This run uses the IHP SG13G2 PDK with a modified .lib file. The gates' delay, capacitance and power values were changed, so the results differ from those of the original IHP SG13G2. The other PDK files (.lef, .gds, wire RC) are unchanged.

**src/rtl/trigger_readout.sv**
```systemverilog
// trigger_readout: on a trigger, latches the ring buffer write address, waits for
// POST more samples, then streams PRE+POST samples (oldest first) from the ring
// buffer's two-cycle registered read port into a 4-entry queue drained by a
// valid/ready interface. Flags overrun when the writer reaches an unread address.
module trigger_readout #(
    parameter int SIZE  = 12,
    parameter int WIDTH = 14,
    parameter int PRE   = 16,
    parameter int POST  = 48
) (
    input  logic             clk,
    input  logic             rst,
    input  logic             trig,
    input  logic             rb_wr_en,
    input  logic [SIZE-1:0]  rb_aout,
    input  logic [WIDTH-1:0] rb_dout,
    output logic [SIZE-1:0]  rb_ain,
    output logic             rb_rd_en,
    output logic [WIDTH-1:0] out_data,
    output logic             out_valid,
    input  logic             out_ready,
    output logic             out_last,
    output logic [SIZE-1:0]  trig_addr,
    output logic             busy,
    output logic             overrun
);

    localparam int CW = SIZE + 1;
    localparam int QD = 4;
    localparam logic [CW-1:0]   POST_C   = CW'(POST);
    localparam logic [CW-1:0]   LAST_IDX = CW'(PRE + POST - 1);
    localparam logic [SIZE-1:0] PRE_A    = SIZE'(PRE);

    typedef enum logic [1:0] {ST_IDLE, ST_POST, ST_READ, ST_DRAIN} state_t;

    state_t            state_reg;
    logic [SIZE-1:0]   start_reg;
    logic [SIZE-1:0]   rd_addr_reg;
    logic [CW-1:0]     post_cnt_reg;
    logic [CW-1:0]     issued_reg;
    logic [SIZE-1:0]   rb_ain_reg;
    logic [SIZE-1:0]   trig_addr_reg;
    logic              busy_reg;
    logic              overrun_reg;

    // Read pipeline: address on rb_ain (v0), enable on rb_rd_en, data on rb_dout (cap)
    logic              iss_v0_reg;
    logic              iss_last0_reg;
    logic              rb_rd_en_reg;
    logic              last1_reg;
    logic              cap_v_reg;
    logic              cap_last_reg;

    // Output queue
    logic [WIDTH-1:0]  q_data_reg [QD];
    logic              q_last_reg [QD];
    logic [1:0]        q_wr_reg;
    logic [1:0]        q_rd_reg;
    logic [2:0]        q_cnt_reg;

    logic              q_pop;
    logic              q_push;
    logic [3:0]        occupancy;
    logic              issue;
    logic              issue_last;
    logic              overrun_hit;
    logic              drain_done;

    // Issue control: count every slot the queue may eventually have to hold, crediting
    // the pop happening this cycle so full-rate readout is not throttled.
    always_comb begin
        q_pop       = (q_cnt_reg != 3'd0) && out_ready;
        q_push      = cap_v_reg;
        occupancy   = 4'(q_cnt_reg) - 4'(q_pop) + 4'(iss_v0_reg)
                    + 4'(rb_rd_en_reg) + 4'(cap_v_reg);
        issue       = (state_reg == ST_READ) && (occupancy < 4'd4);
        issue_last  = issue && (issued_reg == LAST_IDX);
        overrun_hit = rb_wr_en &&
                      (((state_reg == ST_POST) && (rb_aout == start_reg)) ||
                       ((state_reg == ST_READ) && (rb_aout == rd_addr_reg)));
        drain_done  = (q_cnt_reg == 3'd0) && !iss_v0_reg && !rb_rd_en_reg && !cap_v_reg;
    end

    // Control FSM: trigger capture, post-trigger wait, address issue, drain
    always_ff @(posedge clk) begin
        if (rst) begin
            state_reg     <= ST_IDLE;
            start_reg     <= '0;
            rd_addr_reg   <= '0;
            post_cnt_reg  <= '0;
            issued_reg    <= '0;
            trig_addr_reg <= '0;
            busy_reg      <= 1'b0;
            overrun_reg   <= 1'b0;
        end else begin
            case (state_reg)
                ST_IDLE: begin
                    if (trig) begin
                        trig_addr_reg <= rb_aout;
                        start_reg     <= rb_aout - PRE_A;
                        post_cnt_reg  <= '0;
                        overrun_reg   <= 1'b0;
                        busy_reg      <= 1'b1;
                        state_reg     <= ST_POST;
                    end
                end
                ST_POST: begin
                    if (rb_wr_en) begin
                        post_cnt_reg <= post_cnt_reg + CW'(1);
                        if (post_cnt_reg + CW'(1) == POST_C) begin
                            rd_addr_reg <= start_reg;
                            issued_reg  <= '0;
                            state_reg   <= ST_READ;
                        end
                    end
                end
                ST_READ: begin
                    if (issue) begin
                        rd_addr_reg <= rd_addr_reg + SIZE'(1);
                        issued_reg  <= issued_reg + CW'(1);
                        if (issue_last) begin
                            state_reg <= ST_DRAIN;
                        end
                    end
                end
                ST_DRAIN: begin
                    if (drain_done) begin
                        busy_reg  <= 1'b0;
                        state_reg <= ST_IDLE;
                    end
                end
                default: state_reg <= ST_IDLE;
            endcase
            // Only reachable in POST/READ, so never collides with the clear on trigger
            if (overrun_hit) begin
                overrun_reg <= 1'b1;
            end
        end
    end

    // Read pipeline: walk each issued address through the buffer's two-cycle latency
    always_ff @(posedge clk) begin
        if (rst) begin
            rb_ain_reg    <= '0;
            iss_v0_reg    <= 1'b0;
            iss_last0_reg <= 1'b0;
            rb_rd_en_reg  <= 1'b0;
            last1_reg     <= 1'b0;
            cap_v_reg     <= 1'b0;
            cap_last_reg  <= 1'b0;
        end else begin
            iss_v0_reg    <= issue;
            iss_last0_reg <= issue_last;
            rb_rd_en_reg  <= iss_v0_reg;
            last1_reg     <= iss_last0_reg;
            cap_v_reg     <= rb_rd_en_reg;
            cap_last_reg  <= last1_reg;
            if (issue) begin
                rb_ain_reg <= rd_addr_reg;
            end
        end
    end

    // Output queue: push returning read data, pop on handshake
    always_ff @(posedge clk) begin
        if (rst) begin
            for (int i = 0; i < QD; i++) begin
                q_data_reg[i] <= '0;
                q_last_reg[i] <= 1'b0;
            end
            q_wr_reg  <= '0;
            q_rd_reg  <= '0;
            q_cnt_reg <= '0;
        end else begin
            if (q_push) begin
                q_data_reg[q_wr_reg] <= rb_dout;
                q_last_reg[q_wr_reg] <= cap_last_reg;
                q_wr_reg             <= q_wr_reg + 2'd1;
            end
            if (q_pop) begin
                q_rd_reg <= q_rd_reg + 2'd1;
            end
            q_cnt_reg <= q_cnt_reg + 3'(q_push) - 3'(q_pop);
        end
    end

    assign rb_ain    = rb_ain_reg;
    assign rb_rd_en  = rb_rd_en_reg;
    assign out_data  = q_data_reg[q_rd_reg];
    assign out_last  = q_last_reg[q_rd_reg];
    assign out_valid = (q_cnt_reg != 3'd0);
    assign trig_addr = trig_addr_reg;
    assign busy      = busy_reg;
    assign overrun   = overrun_reg;

endmodule

```
**config.mk**
```make
export PLATFORM = ihp-sg13g2
export DESIGN_NAME = trigger_readout
export DESIGN_NICKNAME = d
export VERILOG_FILES = /design/src/rtl/trigger_readout.sv
export SDC_FILE = /design/constraint.sdc
export NUM_CORES = 1
export LEC_CHECK = 0
export BUFFER_PORTS_ARGS = -buffer_cell sg13g2_buf_2
export CELL_PAD_IN_SITES_DETAIL_PLACEMENT = 1
export CELL_PAD_IN_SITES_GLOBAL_PLACEMENT = 2
export CORE_ASPECT_RATIO = 1.75
export CORE_MARGIN = 20
export CORE_UTILIZATION = 25
export CTS_BUF_LIST = sg13g2_buf_8
export CTS_CLUSTER_SIZE = 4
export DETAILED_ROUTE_END_ITERATION = 7
export HOLD_SLACK_MARGIN = 0.03
export LIB_FILES = /design/modified/sg13g2_stdcell_typ_1p20V_25C.lib
export PLACE_DENSITY_LB_ADDON = 0.25
export SETUP_SLACK_MARGIN = 0.3
export SLEW_MARGIN = 20
export SYNTH_ARGS = -nofsm -noshare
export SYNTH_HDL_FRONTEND = slang
export SYNTH_SLANG_ARGS = --single-unit
```
**constraint.sdc**
```tcl
create_clock -name clk -period 1.2 [get_ports clk]
set_input_delay 0.12 -clock clk [delete_from_list [all_inputs] [get_ports clk]]
set_output_delay 0.12 -clock clk [all_outputs]
set_load 0.005 [all_outputs]
```
**ihp-sg13g2_excerpts/config.mk**
```make
# Some lines of ihp-sg13g2/config.mk
# The design's config.mk overrides what is set with ?=.
export DONT_USE_CELLS += \
sg13g2_lgcp_1 \
sg13g2_sighold \
sg13g2_slgcp_1 \
sg13g2_dfrbp_2
export IO_PLACER_V ?= Metal2
export IO_PLACER_H ?= Metal3
export MIN_ROUTING_LAYER    ?= Metal2
export MAX_ROUTING_LAYER    ?= Metal5
```
**ihp-sg13g2_excerpts/tech.lef**
```lef
# Some lines of ihp-sg13g2/lef/sg13g2_tech.lef
LAYER Metal1
  TYPE ROUTING ;
  DIRECTION HORIZONTAL ;
  PITCH 0.42 ;
  WIDTH 0.16 ;
END Metal1
LAYER Metal2
  TYPE ROUTING ;
  DIRECTION VERTICAL ;
  PITCH 0.48 ;
  WIDTH 0.20 ;
END Metal2
LAYER Metal3
  TYPE ROUTING ;
  DIRECTION HORIZONTAL ;
  PITCH 0.42 ;
  WIDTH 0.20 ;
END Metal3
LAYER Metal4
  TYPE ROUTING ;
  DIRECTION VERTICAL ;
  PITCH 0.48 ;
  WIDTH 0.20 ;
END Metal4
LAYER Metal5
  TYPE ROUTING ;
  DIRECTION HORIZONTAL ;
  PITCH 0.42 ;
  WIDTH 0.20 ;
END Metal5
# Some lines of ihp-sg13g2/lef/sg13g2_stdcell.lef
SITE CoreSite
  CLASS CORE ;
  SIZE 0.48 BY 3.78 ;
END CoreSite
```
**ihp-sg13g2_excerpts/setRC.tcl**
```tcl
# Some lines of ihp-sg13g2/setRC.tcl
# Resistance in kohm and capacitance in pF, per um of wire. Final timing uses extracted values instead.
set_layer_rc -layer Metal2 -resistance 2.53519E-03 -capacitance 1.69121E-04
set_layer_rc -layer Metal3 -resistance 1.54329E-03 -capacitance 1.82832E-04
set_layer_rc -layer Metal4 -resistance 6.31424E-04 -capacitance 1.66454E-04
set_layer_rc -layer Metal5 -resistance 6.84051E-04 -capacitance 8.57431E-05
set_wire_rc -signal -resistance 2.07259E-03 -capacitance 1.73072E-04
set_wire_rc -clock -resistance 2.48603E-03 -capacitance 1.44812E-04
```
**ihp-sg13g2_excerpts/modified/cells.lib**
```liberty
/* modified .lib: these are not the original PDK's values */
/* An excerpt, not the whole library; the values are the modified ones that the flow read. Cells:
   for some kinds of gate, the type with the most instances after synthesis of the first run. Some
   cells of the worst setup path after synthesis of the first run are included. Delay tables are
   given for some arcs of that path, cut to the rows and columns near its slews and loads. Of an
   arc's conditions, only those that set its delay on the path are kept. The other tables are
   samples, cut to their first index points. Other cells, attributes and tables are omitted. */
/* /design/modified/sg13g2_stdcell_typ_1p20V_25C.lib (modified) */
library (sg13g2_stdcell_typ_1p20V_25C) {
  delay_model : table_lookup;
  capacitive_load_unit (1,pf);
  leakage_power_unit : "1pW";
  time_unit : "1ns";
  voltage_unit : "1V";
  input_threshold_pct_fall : 50;
  input_threshold_pct_rise : 50;
  nom_voltage : 1.2;
  output_threshold_pct_fall : 50;
  output_threshold_pct_rise : 50;
  slew_lower_threshold_pct_fall : 20;
  slew_lower_threshold_pct_rise : 20;
  slew_upper_threshold_pct_fall : 80;
  slew_upper_threshold_pct_rise : 80;
  power_lut_template (POWER_7x7ds1) {
    variable_1 : input_transition_time;
    variable_2 : total_output_net_capacitance;
  }
  lu_table_template (TIMING_DELAY_7x7ds1) {
    variable_1 : input_net_transition;
    variable_2 : total_output_net_capacitance;
  }
  power_lut_template (passive_POWER_7x1ds1) {
    variable_1 : input_transition_time;
  }
  cell (sg13g2_a21oi_1) {
    area : 9.072;
    cell_leakage_power : 125.925;
    pin (Y) {
      direction : "output";
      function : "!((A1*A2)+B1)";
    }
    pin (A1) {
      direction : "input";
      capacitance : 0.00340573;
      rise_capacitance : 0.00337409;
      fall_capacitance : 0.00343737;
    }
    pin (A2) {
      direction : "input";
      capacitance : 0.00344592;
      rise_capacitance : 0.00349828;
      fall_capacitance : 0.00339357;
    }
    pin (B1) {
      direction : "input";
      capacitance : 0.00325247;
      rise_capacitance : 0.00333214;
      fall_capacitance : 0.0031728;
    }
  }
  cell (sg13g2_a221oi_1) {
    area : 14.5152;
    pin (Y) {
      direction : "output";
      function : "!((A1*A2)+(B1*B2)+C1)";
      timing () {
        related_pin : "A2";
        timing_sense : negative_unate;
        timing_type : combinational;
        when : "(A1 * B1 * !B2 * !C1)";
        cell_rise (TIMING_DELAY_7x7ds1) {
          index_1 ("0.0186, 0.0966, 0.174");
          index_2 ("0.001, 0.0234, 0.039");
          values ( \
            "0.136414, 0.366021, 0.523835", \
            "0.171221, 0.402273, 0.560326", \
            "0.194867, 0.429205, 0.58751" \
          );
        }
      }
    }
    pin (A1) {
      direction : "input";
      capacitance : 0.0033522;
      rise_capacitance : 0.00332361;
      fall_capacitance : 0.00338079;
    }
    pin (A2) {
      direction : "input";
      capacitance : 0.00339279;
      rise_capacitance : 0.00344736;
      fall_capacitance : 0.00333823;
    }
    pin (B1) {
      direction : "input";
      capacitance : 0.00330472;
      rise_capacitance : 0.00329532;
      fall_capacitance : 0.00331412;
    }
    pin (B2) {
      direction : "input";
      capacitance : 0.00341327;
      rise_capacitance : 0.00348633;
      fall_capacitance : 0.00334021;
    }
    pin (C1) {
      direction : "input";
      capacitance : 0.00322717;
      rise_capacitance : 0.00331471;
      fall_capacitance : 0.00313963;
    }
  }
  cell (sg13g2_and2_1) {
    area : 9.072;
    cell_leakage_power : 107.336;
    pin (X) {
      direction : "output";
      function : "(A*B)";
      timing () {
        related_pin : "B";
        timing_sense : positive_unate;
        timing_type : combinational;
        cell_rise (TIMING_DELAY_7x7ds1) {
          index_1 ("0.0966, 0.174, 0.3294, 0.6408");
          index_2 ("0.001, 0.0234");
          values ( \
            "0.100764, 0.1697", \
            "0.121631, 0.191753", \
            "0.151731, 0.224352", \
            "0.192946, 0.273226" \
          );
        }
      }
    }
    pin (A) {
      direction : "input";
      capacitance : 0.0029748;
      rise_capacitance : 0.00297691;
      fall_capacitance : 0.00297267;
    }
    pin (B) {
      direction : "input";
      capacitance : 0.00296726;
      rise_capacitance : 0.00302971;
      fall_capacitance : 0.00290481;
    }
  }
  cell (sg13g2_buf_1) {
    area : 7.2576;
    cell_leakage_power : 77.2219;
    pin (X) {
      direction : "output";
      function : "A";
    }
    pin (A) {
      direction : "input";
      capacitance : 0.00291977;
      rise_capacitance : 0.00295762;
      fall_capacitance : 0.00288192;
    }
  }
  cell (sg13g2_buf_8) {
    area : 23.5872;
    pin (X) {
      direction : "output";
      function : "A";
      timing () {
        related_pin : "A";
        timing_sense : positive_unate;
        timing_type : combinational;
        cell_rise (TIMING_DELAY_7x7ds1) {
          index_1 ("0.0186, 0.0966");
          index_2 ("0.001, 0.1872");
          values ( \
            "0.045255, 0.104256", \
            "0.0758796, 0.135833" \
          );
        }
      }
    }
    pin (A) {
      direction : "input";
      capacitance : 0.0110499;
      rise_capacitance : 0.0112344;
      fall_capacitance : 0.0108653;
    }
  }
  cell (sg13g2_dfrbpq_1) {
    area : 48.9888;
    cell_leakage_power : 505.411;
    pin (Q) {
      direction : "output";
      function : "IQ";
      timing () {
        related_pin : "CLK";
        timing_sense : non_unate;
        timing_type : rising_edge;
        cell_rise (TIMING_DELAY_7x7ds1) {
          index_1 ("0.0186, 0.0966");
          index_2 ("0.001, 0.0234, 0.039");
          values ( \
            "0.103166, 0.146227, 0.174816", \
            "0.127963, 0.171403, 0.200068" \
          );
        }
      }
    }
    pin (CLK) {
      direction : "input";
      capacitance : 0.00326822;
      rise_capacitance : 0.00350383;
      fall_capacitance : 0.00299334;
      internal_power () {
        rise_power (passive_POWER_7x1ds1) {
          index_1 ("0.0186, 0.0966, 0.174");
          values ( \
            "0.0138085, 0.0133256, 0.0133586" \
          );
        }
      }
    }
    pin (D) {
      direction : "input";
      capacitance : 0.00167515;
      rise_capacitance : 0.00166325;
      fall_capacitance : 0.00168707;
    }
    pin (RESET_B) {
      direction : "input";
      capacitance : 0.00600226;
      rise_capacitance : 0.00601398;
      fall_capacitance : 0.00599249;
    }
    ff (IQ,IQN) {
      clear : "RESET_B'";
      clocked_on : "CLK";
      next_state : "D";
    }
  }
  cell (sg13g2_inv_1) {
    area : 5.4432;
    cell_leakage_power : 49.7725;
    pin (Y) {
      direction : "output";
      function : "!(A)";
      timing () {
        related_pin : "A";
        timing_sense : negative_unate;
        timing_type : combinational;
        cell_rise (TIMING_DELAY_7x7ds1) {
          index_1 ("0.0186, 0.0966");
          index_2 ("0.001, 0.0234, 0.039");
          values ( \
            "0.0135727, 0.056032, 0.0845704", \
            "0.02629, 0.0840701, 0.113746" \
          );
        }
      }
    }
    pin (A) {
      direction : "input";
      capacitance : 0.0029248;
      rise_capacitance : 0.00297758;
      fall_capacitance : 0.00287202;
    }
  }
  cell (sg13g2_mux2_1) {
    area : 18.144;
    cell_leakage_power : 155.194;
    pin (X) {
      direction : "output";
      function : "(!S*A0)+(S*A1)";
      timing () {
        related_pin : "A0";
        timing_sense : positive_unate;
        timing_type : combinational;
        cell_rise (TIMING_DELAY_7x7ds1) {
          index_1 ("0.0186, 0.0966");
          index_2 ("0.001, 0.0234, 0.039");
          values ( \
            "0.0482127, 0.0913093, 0.118398", \
            "0.0698852, 0.113185, 0.140333" \
          );
        }
      }
      internal_power () {
        related_pin : "S";
        rise_power (POWER_7x7ds1) {
          index_1 ("0.0186, 0.0966, 0.174");
          index_2 ("0.001, 0.0234");
          values ( \
            "0.00807833, 0.00841706", \
            "0.00799703, 0.00831859", \
            "0.00796926, 0.00822781" \
          );
        }
      }
    }
    pin (A0) {
      direction : "input";
      capacitance : 0.00291958;
      rise_capacitance : 0.00296416;
      fall_capacitance : 0.00287498;
    }
    pin (A1) {
      direction : "input";
      capacitance : 0.00302884;
      rise_capacitance : 0.00307325;
      fall_capacitance : 0.00298444;
    }
    pin (S) {
      direction : "input";
      capacitance : 0.00530283;
      rise_capacitance : 0.00535142;
      fall_capacitance : 0.00525423;
    }
  }
  cell (sg13g2_nand2_1) {
    area : 7.2576;
    cell_leakage_power : 107.244;
    pin (Y) {
      direction : "output";
      function : "!(A*B)";
      internal_power () {
        related_pin : "B";
        rise_power (POWER_7x7ds1) {
          index_1 ("0.0186, 0.0966");
          index_2 ("0.001, 0.0234");
          values ( \
            "0.00272377, 0.00292979", \
            "0.00251076, 0.00273971" \
          );
        }
      }
    }
    pin (A) {
      direction : "input";
      capacitance : 0.00360741;
      rise_capacitance : 0.00365955;
      fall_capacitance : 0.00355528;
    }
    pin (B) {
      direction : "input";
      capacitance : 0.00372265;
      rise_capacitance : 0.00387004;
      fall_capacitance : 0.00357525;
    }
  }
  cell (sg13g2_nand4_1) {
    area : 10.8864;
    pin (Y) {
      direction : "output";
      function : "!(A*B*C*D)";
      timing () {
        related_pin : "B";
        timing_sense : negative_unate;
        timing_type : combinational;
        cell_fall (TIMING_DELAY_7x7ds1) {
          index_1 ("0.0186, 0.0966");
          index_2 ("0.001, 0.0234, 0.039");
          values ( \
            "0.0448706, 0.156995, 0.234065", \
            "0.0611758, 0.177172, 0.25462" \
          );
        }
      }
    }
    pin (A) {
      direction : "input";
      capacitance : 0.00358879;
      rise_capacitance : 0.00362809;
      fall_capacitance : 0.00354947;
    }
    pin (B) {
      direction : "input";
      capacitance : 0.00376292;
      rise_capacitance : 0.00388373;
      fall_capacitance : 0.00364211;
    }
    pin (C) {
      direction : "input";
      capacitance : 0.00378634;
      rise_capacitance : 0.00392303;
      fall_capacitance : 0.00364965;
    }
    pin (D) {
      direction : "input";
      capacitance : 0.00374917;
      rise_capacitance : 0.00390159;
      fall_capacitance : 0.00359677;
    }
  }
  cell (sg13g2_nor2b_1) {
    area : 9.072;
    cell_leakage_power : 143.284;
    pin (Y) {
      direction : "output";
      function : "!(A+!B_N)";
      timing () {
        related_pin : "A";
        timing_sense : negative_unate;
        timing_type : combinational;
        cell_rise (TIMING_DELAY_7x7ds1) {
          index_1 ("0.0186, 0.0966");
          index_2 ("0.001, 0.0234, 0.039");
          values ( \
            "0.0222529, 0.105895, 0.162701", \
            "0.0367001, 0.128117, 0.184995" \
          );
        }
      }
    }
    pin (A) {
      direction : "input";
      capacitance : 0.00344971;
      rise_capacitance : 0.00353691;
      fall_capacitance : 0.0033625;
    }
    pin (B_N) {
      direction : "input";
      capacitance : 0.0026738;
      rise_capacitance : 0.00270943;
      fall_capacitance : 0.00263817;
    }
  }
  cell (sg13g2_o21ai_1) {
    area : 9.072;
    cell_leakage_power : 97.5128;
    pin (Y) {
      direction : "output";
      function : "!((A1+A2)*B1)";
      timing () {
        related_pin : "A1";
        timing_sense : negative_unate;
        timing_type : combinational;
        cell_rise (TIMING_DELAY_7x7ds1) {
          index_1 ("0.0186, 0.0966");
          index_2 ("0.001, 0.0234");
          values ( \
            "0.062831, 0.210209", \
            "0.0896274, 0.24067" \
          );
        }
      }
    }
    pin (A1) {
      direction : "input";
      capacitance : 0.00306811;
      rise_capacitance : 0.0031524;
      fall_capacitance : 0.00298382;
    }
    pin (A2) {
      direction : "input";
      capacitance : 0.00303995;
      rise_capacitance : 0.00321006;
      fall_capacitance : 0.00286983;
    }
    pin (B1) {
      direction : "input";
      capacitance : 0.00292076;
      rise_capacitance : 0.00300265;
      fall_capacitance : 0.00283887;
    }
  }
  cell (sg13g2_or4_1) {
    area : 14.5152;
    cell_leakage_power : 160.101;
    pin (X) {
      direction : "output";
      function : "(A+B+C+D)";
      timing () {
        related_pin : "A";
        timing_sense : positive_unate;
        timing_type : combinational;
        cell_fall (TIMING_DELAY_7x7ds1) {
          index_1 ("0.0966, 0.174, 0.3294");
          index_2 ("0.001, 0.0234");
          values ( \
            "0.155132, 0.218603", \
            "0.168921, 0.232849", \
            "0.18949, 0.25499" \
          );
        }
      }
    }
    pin (A) {
      direction : "input";
      capacitance : 0.00359711;
      rise_capacitance : 0.00361542;
      fall_capacitance : 0.00357881;
    }
    pin (B) {
      direction : "input";
      capacitance : 0.00347104;
      rise_capacitance : 0.00351983;
      fall_capacitance : 0.00342226;
    }
    pin (C) {
      direction : "input";
      capacitance : 0.0034255;
      rise_capacitance : 0.00349636;
      fall_capacitance : 0.00335465;
    }
    pin (D) {
      direction : "input";
      capacitance : 0.00331138;
      rise_capacitance : 0.00345633;
      fall_capacitance : 0.00316643;
    }
  }
  cell (sg13g2_tiehi) {
    area : 7.2576;
    cell_leakage_power : 59.2274;
    pin (L_HI) {
      direction : "output";
      function : "1";
    }
  }
  cell (sg13g2_xnor2_1) {
    area : 14.5152;
    cell_leakage_power : 126.599;
    pin (Y) {
      direction : "output";
      function : "!(A^B)";
      timing () {
        related_pin : "A";
        timing_sense : non_unate;
        timing_type : combinational;
        cell_rise (TIMING_DELAY_7x7ds1) {
          index_1 ("0.0186, 0.0966, 0.174");
          index_2 ("0.001, 0.0234");
          values ( \
            "0.0533082, 0.182687", \
            "0.080299, 0.214211", \
            "0.0970663, 0.24144" \
          );
        }
      }
    }
    pin (A) {
      direction : "input";
      capacitance : 0.00725211;
      rise_capacitance : 0.00729492;
      fall_capacitance : 0.00720929;
    }
    pin (B) {
      direction : "input";
      capacitance : 0.00656392;
      rise_capacitance : 0.0065914;
      fall_capacitance : 0.00653644;
    }
  }
}
```
Results with the modified .lib:
# After elaboration in Yosys (flattened, before gate mapping)
# Memories as Yosys holds them, arrays and structs flattened. A register that Yosys moved wholly into a read port is not among the register bits.
# Index checks and enable logic that the tools add are counted.
# classes
add_sub_neg	12
n_mul	0
div	0
magnitude_cmp	1
n_eq_ne	13
shift	0
mux	39
n_bitwise	0
reduce_logical	29
# ops
op	count
$mux W13	5
$pmux W13 S2	2
$mux W12	3
$add A13 B1 Y13 const B	2
$eq A13 B6 Y1 const B	2
$eq A12 B12 Y1	2
$mux W2	12
$pmux W12 S2	1
$mux W14	1
$reduce_or A14 Y1	1
$mux W1	13
$add A12 B1 Y12 const B	1
$add A4 B1 Y4	3
$sub A12 B5 Y12 const B	1
$ne A2 B2 Y1 const B	5
$reduce_bool A2 Y1	5
$logic_and A1 B1 Y1	9
$pmux W2 S4	1
$reduce_and A3 Y1	2
$reduce_and A6 Y1	1
$add A2 B1 Y2 const B	2
$eq A2 B2 Y1 const B	2
$lt A4 B3 Y1 const B	1
$reduce_and A2 Y1	2
13 further kinds	15
# word_totals
register_bits	91
latch_bits	0
ramBits	60
mem_bits_ro	0
out_inout_bits	43
n_memories	2
# memory_table
name	depth	word_bits	rd	rd_clocked_by_memory_dff	wr	line_no	source
q_data_reg	4	14	1	1	4	55	logic [WIDTH-1:0] q_data_reg [QD];
q_last_reg	4	1	1	1	4	56	logic q_last_reg [QD];

# Longest topological paths before layout
# Gate-level depths: netlist of the first run.
# depth
ltp_word	12
ltp_mapped	10

# Worst setup path after synthesis of the first run
# No wires, ideal clock.
# synth_timing
path_type	register -> register
start	register post_cnt_reg[1]
end	register rd_addr_reg[0]
setup_time_ns	0.095
arrival_time_ns	1.151
path_slack_ns	-0.046
path_stages_with_launch	8
cell_sequence	dfrbpq_1 nand4_1 or4_1 a221oi_1 and2_1 buf_8 nand3_1 a221oi_1
# synth_between
elab_chain_len	4
# synth_lines
element	line_no	source
start: declaration	39	logic [CW-1:0] post_cnt_reg;
start signal: assignment	109	post_cnt_reg <= post_cnt_reg + CW'(1);
$add A13 B1 Y13	110	if (post_cnt_reg + CW'(1) == POST_C) begin
$eq A13 B6 Y1	110	
$ne A2 B1 Y1 (no source line)	--	
$reduce_and A4 Y1 (no source line)	--	
end signal: assignment	111	rd_addr_reg <= start_reg;
end signal: assignment	119	rd_addr_reg <= rd_addr_reg + SIZE'(1);
end: declaration	38	logic [SIZE-1:0] rd_addr_reg;
# No other way between the ends.
# A chain may end at the register's enable or synchronous reset.

# Worst setup path after layout of the first run
# layout_timing
start	register post_cnt_reg[7]
end	register issued_reg[11]
# layout_between
elab_chain_len	4
# layout_lines
element	line_no	source
$add A13 B1 Y13	110	
$eq A13 B6 Y1	110	
$ne A2 B1 Y1 (no source line)	--	
$reduce_and A4 Y1 (no source line)	--	
end signal: assignment	120	issued_reg <= issued_reg + CW'(1);
end: declaration	40	logic [CW-1:0] issued_reg;
# No other way between the ends.

# The excerpt's cells in the synthesized netlist of the first run
# synth_cells_by_type
lib_cell	count	area_um2
dfrbpq_1	149	7299.3
nand2_1	92	667.7
a21oi_1	62	562.5
nor2b_1	59	535.2
buf_1	57	413.7
mux2_1	49	889.1
o21ai_1	39	353.8
inv_1	30	163.3
xnor2_1	21	304.8
nand4_1	15	163.3
and2_1	14	127.0
a221oi_1	13	188.7
or4_1	9	130.6
buf_8	2	47.2
tiehi	1	7.3
other types (16)	213	2553.8
all cells	825	14407.3

# Worst setup path after synthesis of the first run, arc by arc
# No wires, ideal clock.
# synth_launch
path_type	register -> register
launch_clock_arrival_ns	0.0000
# synth_path_arcs
lib_cell	pins	edge_in_out	input_transition_ns	fanout	load_pF	cell_delay_ns	t_out_ns
dfrbpq_1	CLK -> Q	rise -> rise	0.0000	4	0.0192	0.1321	0.1321
nand4_1	B -> Y	rise -> fall	0.0573	5	0.0177	0.1381	0.2702
or4_1	A -> X	fall -> fall	0.1428	1	0.0033	0.1700	0.4402
a221oi_1	A2 -> Y	fall -> rise	0.0318	4	0.0138	0.2733	0.7135
and2_1	B -> X	rise -> rise	0.2744	1	0.0112	0.1738	0.8874
buf_8	A -> X	rise -> rise	0.0626	7	0.0264	0.0707	0.9580
nand3_1	B -> Y	rise -> fall	0.0232	1	0.0033	0.0435	1.0015
a221oi_1	A2 -> Y	fall -> rise	0.0335	1	0.0017	0.1499	1.1514
# synth_capture
arrival_time_ns	1.1514
required_ns	1.1050
path_slack_ns	-0.0463

Results with the modified .lib:
==> results of run 1 <==
-- metrics by stage --
step / area (sq um) / cells / worst slack [ps] / utilization, %
finish: 19740 / 1218 / 23.73 / 34.77
global route: 19740 / 1218 / -33.52 / 34.77
CTS: 18930 / 1195 / 30.56 / 33.34
detailed placement: 16640 / 1089 / -13.05 / 29.30
global placement: 16640 / 1089 / 4.144 / 29.30
floorplan: 15760 / 973 / 37.91 / -
-- cells by family after synthesis --
family                    Yosys count  synth area share (%)
buffers and inverters             104                 5.466
AOI/OAI and AO/OA                 140                 9.666
DFF                               149                 50.66
muxes                              64                 10.14
xor gates and xnor gates           41                 4.131
other                               1               0.05037
and+or+nand+nor                   326                 19.89
-- power groups by stage --
stage                     Sequential (uW)  Clock (uW)  Combinational, uW
after floorplan                      8670           0                600
after detailed placement             8710           0                865
after global routing                 8660        5440               1310
after CTS                            8650        5180               1050
final                                8650        5060               1210
after global placement               8710           0                866
-- cells in the mapped netlist --
master    instances  share of area [%]
dfrbpq_1        149                 51
nand2_1          92                4.6
a21oi_1          62                3.9
nor2b_1          59                3.7
buf_1            57                2.9
mux2_1           49                6.2
nor2_1           46                2.3
o21ai_1          39                2.5
nor3_1           36                2.3
inv_1            30                1.1
a22oi_1          23                1.7
xnor2_1          21                2.1
xor2_1           20                2.0
nand3_1          17                1.1
mux4_1           15                4.0
nand4_1          15                1.1
and2_1           14               0.88
a221oi_1         13                1.3
nor4_1           13               0.98
buf_2            10               0.63
or4_1             9               0.91
nand2b_1          7               0.44
and3_1            6               0.53
buf_4             5               0.50
nand3b_1          4               0.35
a21o_1            3               0.26
or2_1             3               0.19
or3_1             3               0.26
and4_1            2               0.20
buf_8             2               0.33
tiehi             1              0.050
-- worst paths after layout --
path | start | endpoint
worst max-delay path | post_cnt_reg[7] | issued_reg[11]
worst min-delay path | rb_aout[10] | trig_addr[10]
worst max register to register | post_cnt_reg[7] | issued_reg[11]
worst min register to register | iss_last0_reg | last1_reg
-- worst register-to-register path, stage by stage, from the launching register on --
cell and delay, ps:
dfrbpq_2 120, or3_1 110, or4_1 170, a221oi_1 170
buf_2 110, nand2_2 40, buf_8 80, buf_16 70
buf_1 70, buf_8 70, nor3_2 70, nor3_2 20
-- per-layer routing --
metal	GRT usage, %	part of all wire [%]	wire [microns]
Metal5	0	0	0
Metal2	16.35	61	20910
Metal3	7.914	38	12990
Metal4	0.05506	1.8	637
-- what timing repair did --
item                                    in CTS  in global routing
pin swaps                                   28                 45
resized for setup                          105                 92
setup buffers                               26                 19
hold endpoints to repair                    62                  4
endpoints found under the setup margin     118                103
hold buffers                                20                  4
-- cell type report --
class	count	area (sq um)
inverter	30	163.3
clock inverter	11	59.88
sequential	149	7336
tie	149	1081
clock buffer	49	1156
fill	4039	37040
timing repair buffer	259	3173
multi-input combinational	571	6770
==> out/results.ini, run 1 <==
[critical_path]
criticalPathCategory = reg2reg
path_max_fanout = 7
ff2ff_setup_slack_ps = 20
cp.depth = 11
cp_slowest_stage_delay_ps = 170
critical_path_buf_inv_count = 5
cp-end-kind = register
cp_slowest_cell = or4_1
crit_family = simple AND/OR/NAND/NOR gates
worstPathCellList = or3_1 -> or4_1 -> a221oi_1 -> buf_2 -> nand2_2 -> buf_8 -> buf_16 -> buf_1 -> buf_8 -> nor3_2 -> nor3_2
reg2reg_depth = 11
start_kind = register
worstPathArrival_ps = 1360
cp.required_ps = 1390

[finish]
area_growth_pct = 37.00
nets = 1240
antenna_cells = 0
drive_gt1_share_pct = 24.96
largest_reg_flops = 56
final_common_cell = tiehi
final_cell_mix = tiehi, dfrbpq_1, buf_1, buf_2, buf_8

[floorplanning]
io_pins = 74
rows = 83
fp.dieW_microns = 221.5
fp.dieH_microns = 357.6
initial_core_util_pct = 25.38
dieArea_sq_um = 79200
nWellTaps = 0
core_sq_um = 56770

[timing]
setup_viol = 0
drv_fanout = 1
fin_crit_sh_pct = 98.02
rsz0062_at_grt = true
tightest_slew_ps = 262.8
slew_viol_final = 0
fmax_mhz = 850.1
hold_viol_final = 0
whs_ps = 65.92
fin_tns_setup_ps = 0
skew_ps = 4.424
fin_crit_ps = 1176
slew_headroom_pct = 89.52

[pwr]
pwr-share-comb_pct = 8.1
worst_ir_drop_vdd_v = 0.01702
power_frac_clock_pct = 33.9
p_leak_uw = 2.332
fin_total_pwr_uw = 14920
switching_share_pct = 17.20
power.density_nw_per_um2 = 755.9
switchingPower_uw = 2566
p_seq_share_pct = 58.0
p_int_uw = 12350

[global_route]
grt.total_usage_pct = 5.859
antenna_found_initial = 0
grt_pass1_wl_microns = 52210
grt_max_degree = 17
grt.overflow.total = 0
grt_pass1_vias = 7328

[route]
vias = 6810
finalWirelength_microns = 34540
drc = 0
drt-initial-drc-count = 203
routed_via_density = 5.591
avgRoutedWirePerCell_microns = 28.36
dr.pass1.iters = 4
postRouteAntennaNets = 0

[logic_synthesis]
avgSynthCellArea_sq_um = 17.46
ys_ff_latch = 149
netlist_instances = 825
yosysWarnings = 1
synth_cell_types = 31
seq_area_frac_synth_pct = 50.66
synth.cell_area_sq_um = 14410

[placement]
io_buffers = 73
dp.final_hpwl_microns = 26040
globalplace.congestion = 0.4960

[status]
status = finished with violations
failed_checks = max-fanout violations

[clock_tree]
cts_sinks = 149
cts_tree = built
insertion_delay_ps = 270
clk_pin_slew_ps = 20
htree_levels = 5
clock_path_buffers = 3
cts_buffers = 49
root_buffer = buf_8

[run]
cap_viol_max_count = 0

[worst_hold_path]
holdPathStages = 3
hold_path_class = in2reg

No activity file was read; power rests on OpenSTA's default activity.
==> run 2, diff against run 1 <==
HOLD_SLACK_MARGIN = 0.1   (was 0.03)
SETUP_SLACK_MARGIN = 0.05   (was 0.3)
Results with the modified .lib:
==> run 2 against run 1 <==
  * Worst hold slack better by 87 ps
  * Critical endpoint is now rd_addr_reg[0]
  * Register-to-register slack better by 20 ps
  * The run still ends with max-fanout violations unresolved
  * Via count is 0.57% lower
==> out/results.ini, run 2 (synthesis gave the netlist of run 1 again) <==
[finish]
antenna_cells = 0  ; unchanged
largest_reg_flops = 56  ; unchanged
area_growth_pct = 29.09
drive_gt1_share_pct = 15.49  ; -9.5 points
final_common_cell = tiehi
nets = 1216  ; -1.9%
final_cell_mix = tiehi, dfrbpq_1, buf_1, nand2_1, buf_2

[global_route]
grt.total_usage_pct = 5.904  ; +0.045 points
grt_pass1_vias = 7332  ; +0.055%
grt_pass1_wl_microns = 52290  ; +0.15%
antenna_found_initial = 0  ; unchanged
grt.overflow.total = 0  ; unchanged
grt_max_degree = 17  ; unchanged

[route]
vias = 6771  ; -0.57%
finalWirelength_microns = 34190  ; -1.0%
drt-initial-drc-count = 263  ; +30%
postRouteAntennaNets = 0  ; unchanged
avgRoutedWirePerCell_microns = 28.64  ; +0.98%
dr.pass1.iters = 4  ; unchanged
routed_via_density = 5.671  ; +1.4%
drc = 0  ; unchanged

[placement]
io_buffers = 73  ; unchanged
globalplace.congestion = 0.4972  ; +0.24%
dp.final_hpwl_microns = 26070  ; +0.13%
place_ws_ps = -32.54  ; -19.49 ps

[critical_path]
path_max_fanout = 7  ; unchanged
cp_slowest_stage_delay_ps = 170  ; about the same
start_kind = register
cp.required_ps = 1380  ; about the same
worstPathArrival_ps = 1330  ; -30 ps
criticalPathCategory = reg2reg
rr_startpoint = post_cnt_reg[7]
worstPathCellList = or3_1 -> or4_1 -> a221oi_1 -> buf_2 -> and2_1 -> buf_8 -> nand3_1 -> a221oi_1
worstSetupStartpoint = post_cnt_reg[7]
cp-end-kind = register
cp_slowest_cell = a221oi_1
crit_path_frequent_cell = a221oi_1

[timing]
slew_headroom_pct = 89.79  ; +0.27 points
slew_viol_final = 0  ; unchanged
setup_ws_ps = 42.15  ; +18.42 ps
drv_fanout = 1  ; unchanged
skew_ps = 4.567  ; +0.1428 ps
hold_viol_final = 0  ; unchanged
fmax_mhz = 863.7  ; +1.6%
tightest_slew_ps = 256.1  ; -6.730 ps
setup_viol = 0  ; unchanged
rsz0062_at_grt = true
fin_crit_ps = 1158  ; -18.42 ps
fin_tns_setup_ps = 0  ; unchanged
fin_crit_sh_pct = 96.49  ; -1.5 points

[worst_hold_path]
hold_path_class = in2reg
hold_path.startpoint = rst

[floorplanning]
dieArea_sq_um = 79200  ; unchanged
fp.dieH_microns = 357.6  ; unchanged
fp.dieW_microns = 221.5  ; unchanged
io_pins = 74  ; unchanged
initial_core_util_pct = 25.38  ; unchanged
core_sq_um = 56770  ; unchanged
nWellTaps = 0  ; unchanged
rows = 83  ; unchanged

[clock_tree]
cts_buffers = 49  ; unchanged
cts_sinks = 149  ; unchanged
htree_levels = 5  ; unchanged
insertion_delay_ps = 270  ; about the same
clock_path_buffers = 3  ; unchanged
root_buffer = buf_8
cts_tree = built
clk_pin_slew_ps = 20  ; about the same

[pwr]
switchingPower_uw = 2514  ; -2.0%
worst_ir_drop_vdd_v = 0.01090  ; -36%
p_seq_share_pct = 58.8  ; +0.8 points
pwr-share-comb_pct = 6.8  ; -1.3 points
p_leak_uw = 2.398  ; +2.8%
switching_share_pct = 17.10  ; -0.10 points
power_frac_clock_pct = 34.4  ; +0.5 points
power.density_nw_per_um2 = 790.5  ; +4.6%
p_int_uw = 12190  ; -1.3%

[status]
failed_checks = max-fanout violations
status = finished with violations

[run]
cap_viol_max_count = 0  ; unchanged

-- run 2: changes by cell type in the layout (fill, tap and decap cells not counted), sizes merged --
cell	before	now
dlygate4sd3	24	27
buf	284	257
-- run 2: final cells by class --
cell class / instances / area, sq um
Clock buffer: 49 / 1156
Timing Repair Buffer: 235 / 2399
Inverter: 30 / 163.3
Fill cell: 4058 / 38180
Multi-Input combinational cell: 571 / 6423
Tie cell: 149 / 1081
Sequential cell: 149 / 7317
Clock inverter: 11 / 59.88
-- run 2: critical path, delay by kind of cell, from the launching register on --
| kind | cells | cell delay [ps] |
|---|---|---|
| DFF | 1 | 120 |
| buffers and inverters | 2 | 190 |
| AOI/OAI and AO/OA | 2 | 320 |
| and+or+nand+nor | 4 | 430 |
-- run 2: timing repair --
action | 4_1_cts | 5_1_grt
pin swaps | 1 | 18
hold endpoints to repair | 73 | 0
hold buffers | 27 | 0
setup buffers | 6 | 3
cloned | 0 | 0
endpoints found under the setup margin | 20 | 46
gates resized for setup | 6 | 32
-- run 2: worst paths after layout --
kind | to | slack, ps | cells after the start
hold / removal | rd_addr_reg[6] | 150 | 4
setup reg to reg | rd_addr_reg[0] | 40 | 8
hold reg to reg | last1_reg | 160 | 1
setup / recovery | rd_addr_reg[0] | 40 | 8
-- run 2: stage by stage --
stage / cell area (sq um) / hold WS, ps / util [%] / instances / total power (uW)
2_1_floorplan: 15500 / 159.0 / - / 973 / 9194
3_3_place_gp: 16690 / 159.8 / 29.39 / 1098 / 9587
3_5_place_dp: 16690 / 161.0 / 29.39 / 1098 / 9587
4_1_cts: 18410 / 133.6 / 32.43 / 1191 / 14810
5_1_grt: 18600 / 153.9 / 32.76 / 1194 / 15190
6_report: 18600 / 153.3 / 32.76 / 1194 / 14700
-- run 2: metal layers --
layer	wire length [microns]	global-route usage, %	vias up
Metal1	-	-	3596
Metal2	20980	16.59	3125
Metal3	12840	7.809	50
Metal4	370	0.1487	0
Metal5	0	0	-
-- run 2: power by group through the flow --
stage	combinational, uW	sequential (uW)	clock (uW)
finish	997	8640	5070
global route	1100	8640	5450
CTS	964	8640	5200
detailed placement	887	8700	0
global placement	887	8700	0
floorplan	523	8670	0
==> run 3, diff against run 2 <==
SETUP_SLACK_MARGIN = unset   (was 0.05)
Results with the modified .lib:
==> run 3 against run 2 <==
  * The run still ends with max-fanout violations unresolved
  * Clock power hardly changed
  * Cell area is 0.51% lower
  * Core utilization is 0.17 points lower
  * Sequential share of layout area is 0.17 points higher
  * Register-to-register slack better by 30 ps
  * Fmax is 2.5% higher
  * First-iteration DRC count is 13% lower
  * Via count is 1.4% lower
  * Setup slack better by 28 ps
  * Worst hold slack worse by 17 ps
  * Final cell count hardly changed
  * Critical endpoint is now rd_addr_reg[5]
  * Largest cell class unchanged
  * Highest routed layer is now Metal5
==> out/results.ini, run 3 (synthesis gave the netlist of run 1 again) <==
[clock_tree]
cts_buffers = 49  ; unchanged
root_buffer = buf_8
clock_path_buffers = 3  ; unchanged
cts_sinks = 149  ; unchanged
htree_levels = 5  ; unchanged
clk_pin_slew_ps = 20  ; about the same
insertion_delay_ps = 270  ; about the same
cts_tree = built

[critical_path]
crit_family = simple AND/OR/NAND/NOR gates
worstPathArrival_ps = 1310  ; -20 ps
start_kind = register
cp.required_ps = 1380  ; about the same
cp-end-kind = register
cp_slowest_stage_delay_ps = 170  ; about the same
worstPathCellList = nand4_1 -> or4_1 -> a221oi_1 -> buf_2 -> nand2_2 -> buf_8 -> buf_8 -> or4_1 -> o21ai_1
cp_slowest_cell = a221oi_1
criticalPathCategory = reg2reg
critical_path_buf_inv_count = 3  ; +1
path_max_fanout = 5  ; -2

[worst_hold_path]
hold_path_class = in2reg

[timing]
drv_fanout = 1  ; unchanged
slew_viol_final = 0  ; unchanged
skew_ps = 5.487  ; +0.9198 ps
rsz0062_at_grt = true
fmax_mhz = 885.1  ; +2.5%
fin_crit_ps = 1130  ; -28.02 ps
setup_viol = 0  ; unchanged
tightest_slew_ps = 264.7  ; +8.677 ps
fin_crit_sh_pct = 94.15  ; -2.3 points
slew_headroom_pct = 89.44  ; -0.35 points
hold_viol_final = 0  ; unchanged
setup_ws_ps = 70.16  ; +28.02 ps

[finish]
final_common_cell = tiehi
antenna_cells = 0  ; unchanged
drive_gt1_share_pct = 14.84  ; -0.66 points
largest_reg_flops = 56  ; unchanged
nets = 1215  ; -0.082%
area_growth_pct = 28.43
final_util_pct = 32.59  ; -0.17 points
final_cell_mix = tiehi, dfrbpq_1, buf_1, nand2_1, buf_2

[pwr]
fin_total_pwr_uw = 14690  ; about the same
switchingPower_uw = 2515  ; about the same
p_int_uw = 12170  ; -0.13%
pwr-share-comb_pct = 6.6  ; -0.2 points
worst_ir_drop_vdd_v = 0.01875  ; +72%
switching_share_pct = 17.12  ; +0.029 points
p_seq_share_pct = 58.8  ; about the same
p_leak_uw = 2.388  ; -0.41%
power.density_nw_per_um2 = 793.8  ; +0.41%
power_frac_clock_pct = 34.6  ; +0.2 points

[global_route]
grt.total_usage_pct = 5.902  ; about the same
antenna_found_initial = 0  ; unchanged
grt_max_degree = 17  ; unchanged
grt.overflow.total = 0  ; unchanged
grt_pass1_vias = 7303  ; -0.40%
grt_pass1_wl_microns = 52280  ; about the same

[floorplanning]
dieArea_sq_um = 79200  ; unchanged
fp.dieH_microns = 357.6  ; unchanged
nWellTaps = 0  ; unchanged
initial_core_util_pct = 25.38  ; unchanged
rows = 83  ; unchanged
io_pins = 74  ; unchanged
fp.dieW_microns = 221.5  ; unchanged
core_sq_um = 56770  ; unchanged

[status]
failed_checks = max-fanout violations
status = finished with violations

[route]
drc = 0  ; unchanged
postRouteAntennaNets = 0  ; unchanged
finalWirelength_microns = 34190  ; about the same
dr.pass1.iters = 4  ; unchanged
vias = 6678  ; -1.4%
routed_via_density = 5.598  ; -1.3%
drt-initial-drc-count = 230  ; -13%
avgRoutedWirePerCell_microns = 28.66  ; about the same

[placement]
io_buffers = 73  ; unchanged
place_ws_ps = -28.37  ; +4.166 ps
dp.final_hpwl_microns = 26230  ; +0.59%
globalplace.congestion = 0.5028  ; +1.1%

[run]
cap_viol_max_count = 0  ; unchanged

==> run 3: changes by cell type in the layout (fill, tap and decap cells not counted), moves of 4 or more <==
cell	change
buf_1	-4
buf_4	+5
buf_8	-6
nor3_1	+9
nor3_2	-9
==> run 3: layout make-up <==
| type | instances | area, sq um |
|---|---|---|
| clock buffers | 49 | 1156 |
| inverters | 30 | 163.3 |
| flip-flops and latches | 149 | 7312 |
| fillers | 4103 | 38270 |
| multi-input cells | 571 | 6359 |
| clock inverters | 11 | 59.88 |
| repair buffers | 234 | 2373 |
| tie cells | 149 | 1081 |
==> run 3: final timing paths <==
kind / from / to / slack, ps / cells past startpoint
setup / recovery: post_cnt_reg[1] / rd_addr_reg[5] / 70 / 9
hold reg to reg: last1_reg / cap_last_reg / 160 / 1
setup reg to reg: post_cnt_reg[1] / rd_addr_reg[5] / 70 / 9
hold / removal: rst / iss_v0_reg / 140 / 3
==> run 3: repair_timing <==
| item | in CTS | in global routing |
|---|---|---|
| endpoints found under the setup margin | 0 | 37 |
| endpoints found under the hold margin | 72 | 0 |
| gates resized for setup | 0 | 23 |
| hold buffers | 27 | 0 |
| setup buffers | 0 | 8 |
==> run 3: power groups by stage <==
stage	clock network, uW	logic (uW)	registers (uW)
after floorplan	0	521	8670
after global placement	0	881	8700
after detailed placement	0	880	8700
after CTS	5180	941	8640
after global routing	5440	1070	8650
final	5080	967	8640
==> run 3: worst min-delay path, cell delays in order <==
cell and delay, ps:
buf_2 70, buf_2 130, nor2_1 50
==> run 3: through the flow <==
step           instances  TNS (ps)  instance area [sq um]  hold slack (ps)
3_5_place_dp        1098    -190.6                  16680            162.1
3_3_place_gp        1098   -0.8240                  16680            162.0
5_1_grt             1193    -123.5                  18510            138.6
2_1_floorplan        973         0                  15480            159.0
4_1_cts             1185         0                  18330            122.1
6_report            1193         0                  18510            135.9
==> run 3: per-layer routing <==
| metal | track usage, % | wire (microns) | share of wire [%] |
|---|---|---|---|
| Metal5 | 0 | 1 | 0.0029 |
| Metal2 | 16.35 | 20680 | 60 |
| Metal4 | 0.07158 | 623 | 1.8 |
| Metal3 | 8.050 | 12880 | 38 |
